### config.mk
export PLATFORM = ihp-sg13g2
export DESIGN_NAME = ram_read_controller
export DESIGN_NICKNAME = d
export VERILOG_FILES = /design/src/rtl/ram_read_controller.sv
export SDC_FILE = /design/constraint.sdc
export NUM_CORES = 1
export LEC_CHECK = 0
export BUFFER_PORTS_ARGS = -buffer_cell sg13g2_buf_2
export CAP_MARGIN = 20
export CORE_MARGIN = 20
export CORE_UTILIZATION = 55
export DETAILED_ROUTE_END_ITERATION = 8
export GPL_ROUTABILITY_DRIVEN = 0
export GPL_TIMING_DRIVEN = 0
export PLACE_DENSITY = 0.88
export SKIP_LAST_GASP = 1
export SLEW_MARGIN = 15
export SYNTH_ARGS = -nofsm -noshare
export SYNTH_HDL_FRONTEND = slang
export SYNTH_SLANG_ARGS = --single-unit
export TNS_END_PERCENT = 50
### constraint.sdc
create_clock -name i_clk -period 3.5 [get_ports i_clk]
set_input_delay 0.7 -clock i_clk [delete_from_list [all_inputs] [get_ports i_clk]]
set_output_delay 0.7 -clock i_clk [all_outputs]
set_load 0.01 [all_outputs]
### src/rtl/ram_read_controller.sv
// Streams one frame of consecutive RAM words to the data checker, with the checker start pulse aligned to the first word.
// A read issued in cycle c reaches o_data in cycle c+RD_LAT+1. There is no backpressure: the frame runs to completion unless aborted.
module ram_read_controller #(
    parameter int DATA_W    = 32,
    parameter int ADDR_W    = 6,
    parameter int FRAME_LEN = 64,
    parameter int BASE_ADDR = 0,
    parameter int RD_LAT    = 1
) (
    input  logic              i_clk,
    input  logic              i_rst,
    input  logic              i_start,
    input  logic              i_abort,
    input  logic [DATA_W-1:0] i_ram_rdata,
    output logic              o_ram_rd_en,
    output logic [ADDR_W-1:0] o_ram_addr,
    output logic              o_chk_start,
    output logic              o_data_valid,
    output logic [DATA_W-1:0] o_data,
    output logic              o_busy,
    output logic              o_read_done
);
    localparam int CNT_W = $clog2(FRAME_LEN + 1);

    typedef enum logic [1:0] {IDLE, READ, DRAIN, DONE} state_t;

    state_t              state_q, state_d;
    logic                rd_en_q, rd_en_d;
    logic [ADDR_W-1:0]   addr_q, addr_d;
    logic [CNT_W-1:0]    cnt_q, cnt_d;
    logic [RD_LAT-1:0]   pipe_q, pipe_d;
    logic                dvld_q, dvld_d;
    logic [DATA_W-1:0]   data_q, data_d;
    logic                chk_start_q, chk_start_d;
    logic                started_q, started_d;
    logic                busy_q, busy_d;
    logic                done_q, done_d;
    logic                rdata_vld;

    assign rdata_vld = pipe_q[RD_LAT-1];

    always_comb begin
        state_d     = state_q;
        rd_en_d     = 1'b0;
        addr_d      = addr_q;
        cnt_d       = cnt_q;
        pipe_d      = RD_LAT'({pipe_q, rd_en_q});
        dvld_d      = rdata_vld;
        data_d      = rdata_vld ? i_ram_rdata : data_q;
        // The checker expects its start pulse in the same cycle as the first word.
        chk_start_d = rdata_vld & ~started_q;
        started_d   = started_q | rdata_vld;
        busy_d      = busy_q;
        done_d      = 1'b0;

        case (state_q)
            IDLE: begin
                busy_d    = 1'b0;
                started_d = 1'b0;
                if (i_start && !i_abort) begin
                    state_d = READ;
                    rd_en_d = 1'b1;
                    addr_d  = ADDR_W'(BASE_ADDR);
                    cnt_d   = CNT_W'(1);
                    busy_d  = 1'b1;
                end
            end
            READ: begin
                if (cnt_q == CNT_W'(FRAME_LEN)) begin
                    state_d = DRAIN;
                end else begin
                    rd_en_d = 1'b1;
                    addr_d  = addr_q + ADDR_W'(1);
                    cnt_d   = cnt_q + CNT_W'(1);
                end
            end
            DRAIN: begin
                // Once no read is in flight the last word is on o_data this cycle.
                if (pipe_q == '0) begin
                    state_d = DONE;
                    done_d  = 1'b1;
                end
            end
            default: begin
                state_d = IDLE;
                busy_d  = 1'b0;
            end
        endcase

        if (i_abort && state_q != IDLE) begin
            state_d     = IDLE;
            rd_en_d     = 1'b0;
            pipe_d      = '0;
            dvld_d      = 1'b0;
            data_d      = data_q;
            chk_start_d = 1'b0;
            started_d   = 1'b0;
            busy_d      = 1'b0;
            done_d      = 1'b0;
        end
    end

    always_ff @(posedge i_clk or posedge i_rst) begin
        if (i_rst) begin
            state_q     <= IDLE;
            rd_en_q     <= 1'b0;
            addr_q      <= '0;
            cnt_q       <= '0;
            pipe_q      <= '0;
            dvld_q      <= 1'b0;
            data_q      <= '0;
            chk_start_q <= 1'b0;
            started_q   <= 1'b0;
            busy_q      <= 1'b0;
            done_q      <= 1'b0;
        end else begin
            state_q     <= state_d;
            rd_en_q     <= rd_en_d;
            addr_q      <= addr_d;
            cnt_q       <= cnt_d;
            pipe_q      <= pipe_d;
            dvld_q      <= dvld_d;
            data_q      <= data_d;
            chk_start_q <= chk_start_d;
            started_q   <= started_d;
            busy_q      <= busy_d;
            done_q      <= done_d;
        end
    end

    assign o_ram_rd_en  = rd_en_q;
    assign o_ram_addr   = addr_q;
    assign o_chk_start  = chk_start_q;
    assign o_data_valid = dvld_q;
    assign o_data       = data_q;
    assign o_busy       = busy_q;
    assign o_read_done  = done_q;

endmodule

* After elaboration in Yosys (flattened, before gate mapping)
Cells that the tools add are included.
** Word-level totals
- Register bits :: 54
- Logic and storage cells :: 61
** Operators by class
- $add $sub $neg :: 2
- Equal/unequal tests :: 9
- Mux-type cells :: 25
- Bitwise gates (word level) :: 4
- Reduce and logical (&&, ||, !) cells :: 10
** Operator list (number)
- $mux W7 :: 2
- $pmux W7 S2 :: 1
- $mux W1 :: 12
- $mux W6 :: 2
- $pmux W6 S2 :: 1
- $ne A3 B3 Y1 const B :: 3
- $mux W2 :: 4
- $add A7 B1 Y7 const B :: 1
- $eq A7 B7 Y1 const B :: 1
- $add A6 B1 Y6 const B :: 1
- $pmux W2 S3 :: 1
- $reduce_and A3 Y1 :: 2
- $ne A2 B2 Y1 const B :: 2
- $pmux W1 S2 :: 2
- $reduce_bool A2 Y1 :: 2
- $eq A2 B1 Y1 const B :: 1
- $eq A2 B2 Y1 const B :: 1
- $logic_and A1 B1 Y1 :: 2
- $logic_not A2 Y1 :: 1
- $ne A2 B1 Y1 const B :: 1
- $not A1 Y1 :: 2
- $reduce_and A2 Y1 :: 1
- $reduce_or A2 Y1 :: 1
- $and A1 B1 Y1 :: 1
- 2 further kinds :: 2

* Depth between registers and ports, before layout
Gate-level depths: netlist of the first run.
- Depth after elaboration :: 5
- Gate-level depth with buffers :: 5
- Depth with buffers taken out :: 4

* Worst setup path after synthesis of the first run
Ideal clock, no wire load.
- Path type :: input to register
- From :: input port i_abort
- To :: register data_q[0], in the netlist o_data[0]
- Setup time :: 0.122 ns
- Arrival time :: 1.187 ns
- Data required time :: 3.378 ns
- Slack :: 2.191 ns
- Stages :: 5
- Buffers on the path :: 2
- Cells stage by stage :: o21ai_1 -> nand2_1 -> buf_4 -> buf_4 -> mux2_1
** Between the ends
- Word-level cells in the longest chain between the ends :: 3
** Ends and longest elaborated chain
- start, declared :: RTL line 13 : input logic i_abort,
- $logic_and A1 B1 Y1 :: RTL line 90 : if (i_abort && state_q != IDLE) begin
- $not A1 Y1 (no source line)
- $reduce_and A2 Y1 (no source line)
- end signal, assigned :: RTL line 123 : data_q <= data_d;
- end, declared :: RTL line 33 : logic [DATA_W-1:0] data_q, data_d;
Every way passes these cells.
A chain may end at the register's enable or synchronous reset.

* Worst setup path after layout of the first run
- From :: input port i_abort
- To :: register data_q[7], in the netlist o_data[7]
Same word-level chain as after synthesis.

==> results.sh, run 1 <==
export IMPL_min_period_ns=1.48
export IMPL_grt_pass1_wl_um=11600
export IMPL_insertedDiodeCount=0
export IMPL_syn_area_um2=4090
export IMPL_wire_per_inst_um=27.7
export IMPL_clk_pin_slew_ns=0.05
export IMPL_drcViolationCount=0
export IMPL_cts_tree="done"
export IMPL_core_area_um2=7150
export IMPL_htreeDepth=3
export IMPL_reg2regPathDepth=6
export IMPL_power_leakage_nw=166
export IMPL_ctsLongestPathBuffers=2
export IMPL_finalHoldViolCount=0
export IMPL_hold_class="register to register"
export IMPL_detail_route_antenna_nets=0
export IMPL_grt_overflow_total=0
export IMPL_final_layout_size_suffix_gt1_share_pct=35.8
export IMPL_grt_pass1_vias=1664
export IMPL_syn_inst=171
export IMPL_tightestPinTransition_ns=0.241
export IMPL_end_kind="register"
export IMPL_syn_to_final_growth_pct=23.2
export IMPL_fp_dieH_um=126
export IMPL_io_buffer_count=78
export IMPL_grt_use_total_pct=6.71
export IMPL_fillers=323
export IMPL_syn_nets=207
export IMPL_avgSynthCellArea_um2=23.9
export IMPL_r2r_slack_ns=2.28
export IMPL_finalSetupTns_ns=0
export IMPL_fin_ws_ns=2.02
export IMPL_worst_ep_arrival_time_ns=1.59
export IMPL_nets=310
export IMPL_dr_pass1_iters=4
export IMPL_well_tap_count=0
export IMPL_max_vdd_ir_drop_mv=2.17
export IMPL_clkLatencyLatePin_ns=0.23
export IMPL_cp_endpoint="o_data[7]$_DFFE_PP0P_"
export IMPL_critPathKind="input pin to register"
export IMPL_finClkSkew_ns=0.00458
export IMPL_drv_fanout=0
export IMPL_cts_resized_gates=0
export IMPL_drt_total_wl_um=7590
export IMPL_cp_max_fo=8
export IMPL_cts_made_buffers=9
export IMPL_yosysWarnings=1
export IMPL_cts_sinks=54
export IMPL_reg2reg_from="state_q[0]$_DFFE_PP0P_"
export IMPL_die_area_um2=15900
export IMPL_num_vias=1529
export IMPL_regArea_um2=2650
export IMPL_yosysUniqueCellTypes=26
export IMPL_drtIter0Drc=82
export IMPL_fmax_mhz=675
export IMPL_hpwlAfterDp_um=6200
export IMPL_cp_required_ns=3.61
export IMPL_synth_seq_cells=54
export IMPL_cts_hold_buf=0
export IMPL_pwr_density_cell_nw_per_um2=317
export IMPL_multi_input_area_um2=1290
export IMPL_seq_area_frac_synth_pct=64.7
export IMPL_r2r_end="o_ram_addr[5]$_DFFE_PP0P_"
export IMPL_start_kind="input pin"
export IMPL_cts_setup_buffers=0
export IMPL_status="completed"
export IMPL_antenna_found_initial=0
export IMPL_layout_common_cells="buf_2 (79), dfrbpq_1 (54), mux2_1 (36)"
export IMPL_cts_root_buf="buf_4"
export IMPL_final_common_cell="buf_2"
export IMPL_fin_crit_sh_pct=42.3
export IMPL_start_util_pct=57.3
export IMPL_slew_limit_headroom_pct=90.4
export IMPL_rows=22
export IMPL_report_final_slew_viol_count=0
export IMPL_io_pins=79
export IMPL_die_x_um=126
export IMPL_power_w=0.00160
export IMPL_viasPerCell=5.58
export IMPL_rsz0062_at_grt="false"
export IMPL_grt_max_degree=9
export IMPL_setup_viol=0
export IMPL_critPathLaunch="i_abort"
export IMPL_drv_cap=0
export IMPL_place_ws_ns=1.77
routing by layer:
layer / part of all wire (%) / up-vias / track usage [%] / wire, um
Metal4: 0.74 / 0 / 0 / 56
Metal1: - / 830 / - / -
Metal3: 44 / 16 / 10.3 / 3360
Metal2: 55 / 683 / 17.5 / 4170
Metal5: 0 / - / 0 / 0
flip-flops by register name (all words and copies together), names as in the netlist:
signal and flops:
o_data 32, cnt_q 7, o_ram_addr 6, state_q 2, o_busy 1, o_chk_start 1, o_data_valid 1, o_ram_rd_en 1
o_read_done 1, pipe_q 1, started_q 1
power breakdown:
group / switching, W / internal (W) / total, W
Sequential: 0.0000597 / 0.00102 / 0.00108
Combinational: 0.000128 / 0.000170 / 0.000298
Clock: 0.000121 / 0.0000964 / 0.000218
per-stage QoR:
stage                     cell area, um^2  hold slack, ns  std cells  util (%)
final                                5040           0.257        274      70.6
after CTS                            5040           0.259        274      70.6
after floorplan                      4090           0.232        171         -
after global routing                 5040           0.282        274      70.6
after detailed placement             4900           0.245        263      68.6
after global placement               4800           0.239        249      67.2
cell type report:
type / instances / area share (%)
clock buffers: 9 / 2.59
flip-flops and latches: 54 / 52.5
inverters: 7 / 0.756
clock inverters: 2 / 0.216
multi-input cells: 103 / 25.7
repair buffers: 92 / 16.0
plain buffers: 7 / 2.27
how the worst min path moves through the flow:
stage | from | end | slack (ns) | cells past startpoint
5_1_grt | started_q$_DFF_PP0_ | o_chk_start$_DFF_PP0_ | 0.28 | 1
4_1_cts | started_q$_DFF_PP0_ | o_chk_start$_DFF_PP0_ | 0.26 | 1
3_5_place_dp | started_q$_DFF_PP0_ | o_chk_start$_DFF_PP0_ | 0.24 | 1
6_report | started_q$_DFF_PP0_ | o_chk_start$_DFF_PP0_ | 0.26 | 1
2_1_floorplan | started_q$_DFF_PP0_ | o_chk_start$_DFF_PP0_ | 0.23 | 1
3_3_place_gp | started_q$_DFF_PP0_ | o_chk_start$_DFF_PP0_ | 0.24 | 1
worst max-delay path: stages:
cell and delay (ns):
buf_2 0.10, o21ai_1 0.08, nand2_1 0.07, buf_4 0.12, buf_4 0.11, buf_1 0.20, mux2_1 0.22
kinds of logic (layout without fill, tap and decap cells):
group	Yosys count	count (layout)	synth area share, %
buffers and inverters	14	117	3.73
XOR/XNOR	5	5	1.77
AO/OA/AOI/OAI	12	12	2.75
AND/OR/NAND/NOR	50	50	11.1
flip-flops	54	54	64.7
multiplexers	36	36	16.0
cell usage after synthesis (all sizes together):
master,count,share of area [%]
mux2,36,16
or3,2,0.62
nand4,2,0.53
nor4,1,0.53
xor2,2,0.71
buf,7,2.8
nor3,5,1.3
a21oi,5,1.1
and2,3,0.67
dfrbpq,54,65
o21ai,5,1.1
nand3,4,0.89
and3,1,0.31
xnor2,3,1.1
nor2,19,3.4
nand3b,1,0.31
a22oi,2,0.53
inv,7,0.93
nor2b,2,0.53
nand2b,4,1.0
nand2,6,1.1
No activity file was read; power rests on OpenSTA's default activity.
==> inputs of run 2 (changes only) <==
--- a/config.mk
+++ b/config.mk
@@ -8,11 +8,11 @@
 export BUFFER_PORTS_ARGS = -buffer_cell sg13g2_buf_2
 export CAP_MARGIN = 20
 export CORE_MARGIN = 20
-export CORE_UTILIZATION = 55
+export CORE_UTILIZATION = 46
 export DETAILED_ROUTE_END_ITERATION = 8
 export GPL_ROUTABILITY_DRIVEN = 0
 export GPL_TIMING_DRIVEN = 0
-export PLACE_DENSITY = 0.88
+export PLACE_DENSITY = 0.78
 export SKIP_LAST_GASP = 1
 export SLEW_MARGIN = 15
 export SYNTH_ARGS = -nofsm -noshare
==> constraint.sdc (replaced) <==
create_clock -name i_clk -period 1.2 [get_ports i_clk]
set_input_delay 0.24 -clock i_clk [delete_from_list [all_inputs] [get_ports i_clk]]
set_output_delay 0.24 -clock i_clk [all_outputs]
set_load 0.01 [all_outputs]
==> run 2 against run 1 <==
Combinational power rose to 2.9 times the previous value. Largest cell class unchanged. Sequential power rose to 2.9 times the previous value. First-iteration DRC count is 70% lower. Power rose to 2.9 times the previous value. Critical path depth down 1. Critical endpoint is now o_ram_addr[4]$_DFFE_PP0P_. Register-to-register slack worse by 2.2 ns. Final area rose by 0.29%. Cell count unchanged. Utilization fell by 11 points.
==> results.sh, run 2 (same netlist as run 1, synthesis figures left out) <==
export IMPL_fin_ws_ns=0.0389
export IMPL_power_leakage_nw=247
export IMPL_rsz0062_at_grt="true"
export IMPL_place_area_um2=4900
export IMPL_max_vdd_ir_drop_mv=7.33
export IMPL_min_from="i_abort"
export IMPL_grt_overflow_total=0
export IMPL_cts_sinks=54
export IMPL_die_x_um=134
export IMPL_fin_crit_sh_pct=96.8
export IMPL_grt_pass1_wl_um=11400
export IMPL_pwr_density_cell_nw_per_um2=924
export IMPL_tightestPinTransition_ns=0.239
export IMPL_fp_dieH_um=134
export IMPL_setup_viol=0
export IMPL_slowest_stage="dfrbpq_1"
export IMPL_start_kind="register"
export IMPL_rows=24
export IMPL_cp_required_ns=1.31
export IMPL_io_pins=79
export IMPL_hold_class="input pin to register"
export IMPL_clkLatencyLatePin_ns=0.22
export IMPL_reg2regPathDepth=6
export IMPL_report_final_slew_viol_count=0
export IMPL_r2r_slack_ns=0.04
export IMPL_stdcell_count=274
export IMPL_antenna_found_initial=0
export IMPL_max_stage_delay_ns=0.24
export IMPL_nets=310
export IMPL_whs_path_depth=2
export IMPL_grt_use_total_pct=5.85
export IMPL_critPathKind="register to register"
export IMPL_slew_limit_headroom_pct=90.5
export IMPL_wire_per_inst_um=27.8
export IMPL_worst_ep_arrival_time_ns=1.27
export IMPL_whs_endpoint="state_q[1]$_DFFE_PP0P_"
export IMPL_min_period_ns=1.16
export IMPL_reg2reg_from="state_q[0]$_DFFE_PP0P_"
export IMPL_htreeDepth=3
export IMPL_hpwlAfterDp_um=6100
export IMPL_layout_common_cells="buf_2 (84), dfrbpq_1 (54), mux2_1 (36)"
export IMPL_critPathLaunch="state_q[0]$_DFFE_PP0P_"
export IMPL_ctsLongestPathBuffers=2
export IMPL_core_area_um2=8530
export IMPL_stdcell_area_um2=5060
export IMPL_r2r_end="o_ram_addr[4]$_DFFE_PP0P_"
export IMPL_well_tap_count=0
export IMPL_finalCoreUtilization_pct=59.2
export IMPL_finClkSkew_ns=0.00487
export IMPL_cp_max_fo=8
export IMPL_cts_tree="done"
export IMPL_fmax_mhz=861
export IMPL_grt_pass1_vias=1706
export IMPL_largest_register_ffs=32
export IMPL_post_place_cells=263
export IMPL_syn_to_final_growth_pct=23.6
export IMPL_place_ws_ns=-0.0551
export IMPL_drv_cap=0
export IMPL_status="completed"
export IMPL_dr_pass1_iters=4
export IMPL_clk_pin_slew_ns=0.05
export IMPL_drt_total_wl_um=7610
export IMPL_die_area_um2=18000
export IMPL_io_buffer_count=78
export IMPL_final_common_cell="buf_2"
export IMPL_cts_hold_buf=0
export IMPL_finalSetupTns_ns=0
export IMPL_detail_route_antenna_nets=0
export IMPL_start_util_pct=47.9
export IMPL_drcViolationCount=0
export IMPL_viasPerCell=5.58
export IMPL_end_kind="register"
export IMPL_drtIter0Drc=25
export IMPL_num_vias=1528
export IMPL_insertedDiodeCount=0
export IMPL_cts_made_buffers=9
export IMPL_finalHoldViolCount=0
export IMPL_final_layout_size_suffix_gt1_share_pct=38.3
export IMPL_cp_cell_sequence="nor2b_2, buf_8, buf_2, nand4_1, nor2_1, mux2_1"
export IMPL_drv_fanout=0
export IMPL_grt_max_degree=9
export IMPL_cts_root_buf="buf_4"
## run 2: how the worst max path moves through the flow
stage / slack [ns] / endpoint
6_report: 0.04 / o_ram_addr[4]$_DFFE_PP0P_
5_1_grt: -0.03 / o_ram_addr[4]$_DFFE_PP0P_
4_1_cts: 0.01 / o_data[1]$_DFFE_PP0P_
3_5_place_dp: -0.06 / o_data[1]$_DFFE_PP0P_
3_3_place_gp: 0.04 / o_data[14]$_DFFE_PP0P_
2_1_floorplan: 0.26 / o_ram_addr[5]$_DFFE_PP0P_
## run 2: layout make-up
type                    count  area [um^2]
clock inverters             2         10.9
multi-input cells         103         1300
repair buffers             92          818
inverters                   7         39.9
plain buffers               7          114
clock buffers               9          131
flip-flops and latches     54         2650
fillers                   458         3480
## run 2: repair_timing
| action | 4_1_cts | 5_1_grt |
|---|---|---|
| hold endpoints to repair | 0 | 0 |
| gates resized for setup | 3 | 3 |
| setup buffers | 0 | 0 |
| pin swaps | 1 | 0 |
| endpoints found under the setup margin | 8 | 19 |
## run 2: stage by stage
stage	hold WS (ns)	power [W]
after detailed placement	0.247	0.00407
final	0.190	0.00467
after CTS	0.181	0.00472
after global routing	0.178	0.00486
after floorplan	0.232	0.00361
after global placement	0.242	0.00403
## run 2: metal layers
layer	up-vias	routed length [um]	GRT usage [%]
Metal1	836	-	-
Metal5	-	0	0
Metal4	0	69	0
Metal3	10	3430	9.24
Metal2	682	4120	14.9
## run 2: report_power, final
part / internal (W) / switching [W]
registers: 0.00299 / 0.000177
logic: 0.000499 / 0.000368
clock network: 0.000282 / 0.000362
total: 0.00377 / 0.000907
## run 2: worst max-delay path: cells and delay by family (launching register included)
family	cells	cell delay [ns]
and+or+nand+nor	3	0.43
DFF	1	0.24
buffers and inverters	2	0.20
muxes	1	0.18
==> inputs of run 3 (changes only) <==
--- a/config.mk
+++ b/config.mk
@@ -11,7 +11,6 @@
 export CORE_UTILIZATION = 46
 export DETAILED_ROUTE_END_ITERATION = 8
 export GPL_ROUTABILITY_DRIVEN = 0
-export GPL_TIMING_DRIVEN = 0
 export PLACE_DENSITY = 0.78
 export SKIP_LAST_GASP = 1
 export SLEW_MARGIN = 15
==> run 3 against run 2 <==
Power decreased by 0.72%. Utilization shrank 0.60 points. Via count decreased by 1.4%. Combinational power fell by 2.7%. Critical path depth is 1 lower. Clock skew is 0.00060 ns lower. Global-route usage decreased by 0.26 points. First-iteration DRC count increased to 2.9 times the previous value. Flip-flop and latch count is the same. Critical path type unchanged. Critical endpoint is now o_ram_addr[3]$_DFFE_PP0P_.
==> results.sh, run 3 (same netlist as run 1, synthesis figures left out) <==
export IMPL_critPathKind="register to register"
export IMPL_top_usage_layer="Metal2"
export IMPL_cts_hold_buf=0
export IMPL_max_stage_delay_ns=0.24
export IMPL_slew_limit_headroom_pct=90.7
export IMPL_fmax_mhz=977
export IMPL_drcViolationCount=0
export IMPL_io_pins=79
export IMPL_regArea_um2=2650
export IMPL_start_kind="register"
export IMPL_cts_made_buffers=9
export IMPL_metal3_usage_pct=9.08
export IMPL_reg2reg_from="state_q[0]$_DFFE_PP0P_"
export IMPL_place_ws_ns=0.136
export IMPL_critPathLaunch="state_q[0]$_DFFE_PP0P_"
export IMPL_start_util_pct=47.9
export IMPL_min_period_ns=1.02
export IMPL_r2r_end="o_ram_addr[3]$_DFFE_PP0P_"
export IMPL_use_metal4_pct=0
export IMPL_worst_ep_arrival_time_ns=1.13
export IMPL_drv_cap=0
export IMPL_cts_setup_buffers=0
export IMPL_drtIter0Drc=73
export IMPL_final_layout_size_suffix_gt1_share_pct=36.0
export IMPL_cts_root_buf="buf_4"
export IMPL_die_x_um=134
export IMPL_r2r_slack_ns=0.18
export IMPL_rsz0062_at_grt="false"
export IMPL_fillers=454
export IMPL_largest_register_ffs=32
export IMPL_final_common_cell="buf_2"
export IMPL_cp_required_ns=1.31
export IMPL_drv_fanout=0
export IMPL_wire_per_inst_um=26.3
export IMPL_holdWs_ns=0.179
export IMPL_end_kind="register"
export IMPL_core_area_um2=8530
export IMPL_finClkSkew_ns=0.00427
export IMPL_detail_route_antenna_nets=0
export IMPL_well_tap_count=0
export IMPL_whs_path_depth=2
export IMPL_reg2regPathDepth=5
export IMPL_report_final_slew_viol_count=0
export IMPL_grt_max_degree=9
export IMPL_nets=308
export IMPL_hpwlAfterDp_um=5770
export IMPL_syn_to_final_growth_pct=22.4
export IMPL_die_area_um2=18000
export IMPL_io_buffer_count=78
export IMPL_grt_use_total_pct=5.59
export IMPL_power_leakage_nw=250
export IMPL_max_vdd_ir_drop_mv=6.46
export IMPL_hold_class="input pin to register"
export IMPL_use_metal2_pct=13.9
export IMPL_cts_sinks=54
export IMPL_grt_pass1_vias=1633
export IMPL_slowest_stage="dfrbpq_1"
export IMPL_grt_pass1_wl_um=10900
export IMPL_rows=24
export IMPL_fp_dieH_um=134
export IMPL_ctsLongestPathBuffers=2
export IMPL_fin_ws_ns=0.176
export IMPL_setup_viol=0
export IMPL_pwr_density_cell_nw_per_um2=927
export IMPL_cts_resized_gates=0
export IMPL_grt_overflow_total=0
export IMPL_cp_max_fo=8
export IMPL_status="completed"
export IMPL_tightestPinTransition_ns=0.233
export IMPL_finalSetupTns_ns=0
export IMPL_htreeDepth=3
export IMPL_clk_pin_slew_ns=0.05
export IMPL_viasPerCell=5.54
export IMPL_cts_tree="done"
export IMPL_num_vias=1506
export IMPL_layout_common_cells="buf_2 (82), dfrbpq_1 (54), mux2_1 (36)"
export IMPL_dr_pass1_iters=6
export IMPL_insertedDiodeCount=0
export IMPL_cp_endpoint="o_ram_addr[3]$_DFFE_PP0P_"
export IMPL_antenna_found_initial=0
export IMPL_min_from="i_abort"
export IMPL_cp_cell_sequence="nor2b_2, buf_1, nand3_1, or3_1, a21oi_1"
export IMPL_finalHoldViolCount=0
export IMPL_fin_crit_sh_pct=85.3
export IMPL_clkLatencyLatePin_ns=0.23
export IMPL_multi_input_area_um2=1290
export IMPL_drt_total_wl_um=7160
==> run 3: power by group <==
part	total, W	internal [W]	switching [W]
clock network	0.000642	0.000281	0.000360
logic	0.000843	0.000487	0.000356
registers	0.00315	0.00299	0.000167
total	0.00464	0.00375	0.000884
==> run 3: layout make-up <==
type	instances	area share, %
flip-flops and latches	54	52.8
clock inverters	2	0.217
inverters	7	0.797
clock buffers	9	2.61
multi-input cells	103	25.8
repair buffers	97	17.7
==> run 3: worst max-delay path: cells and delay by family (launching register included) <==
| family | cells | cell delay, ns |
|---|---|---|
| AOI/OAI and AO/OA | 1 | 0.06 |
| buffers and inverters | 1 | 0.17 |
| DFF | 1 | 0.24 |
| and+or+nand+nor | 3 | 0.43 |
==> run 3: per-stage QoR <==
stage	utilization, %	cell area [um^2]	cells	power, W
global route	58.7	5010	272	0.00483
floorplan	-	4090	171	0.00361
global placement	57.0	4860	261	0.00403
CTS	58.7	5010	272	0.00469
detailed placement	57.0	4860	261	0.00405
finish	58.7	5010	272	0.00464
==> run 3: layer usage <==
metal	routed length [um]	part of all wire, %
Metal5	0	0
Metal4	47	0.66
Metal3	3350	47
Metal2	3770	53
==> run 3: worst min path at each step <==
stage | endpoint | slack [ns]
3_3_place_gp | o_chk_start$_DFF_PP0_ | 0.24
4_1_cts | state_q[0]$_DFFE_PP0P_ | 0.17
3_5_place_dp | o_chk_start$_DFF_PP0_ | 0.24
6_report | state_q[0]$_DFFE_PP0P_ | 0.18
5_1_grt | state_q[0]$_DFFE_PP0P_ | 0.17
2_1_floorplan | o_chk_start$_DFF_PP0_ | 0.23
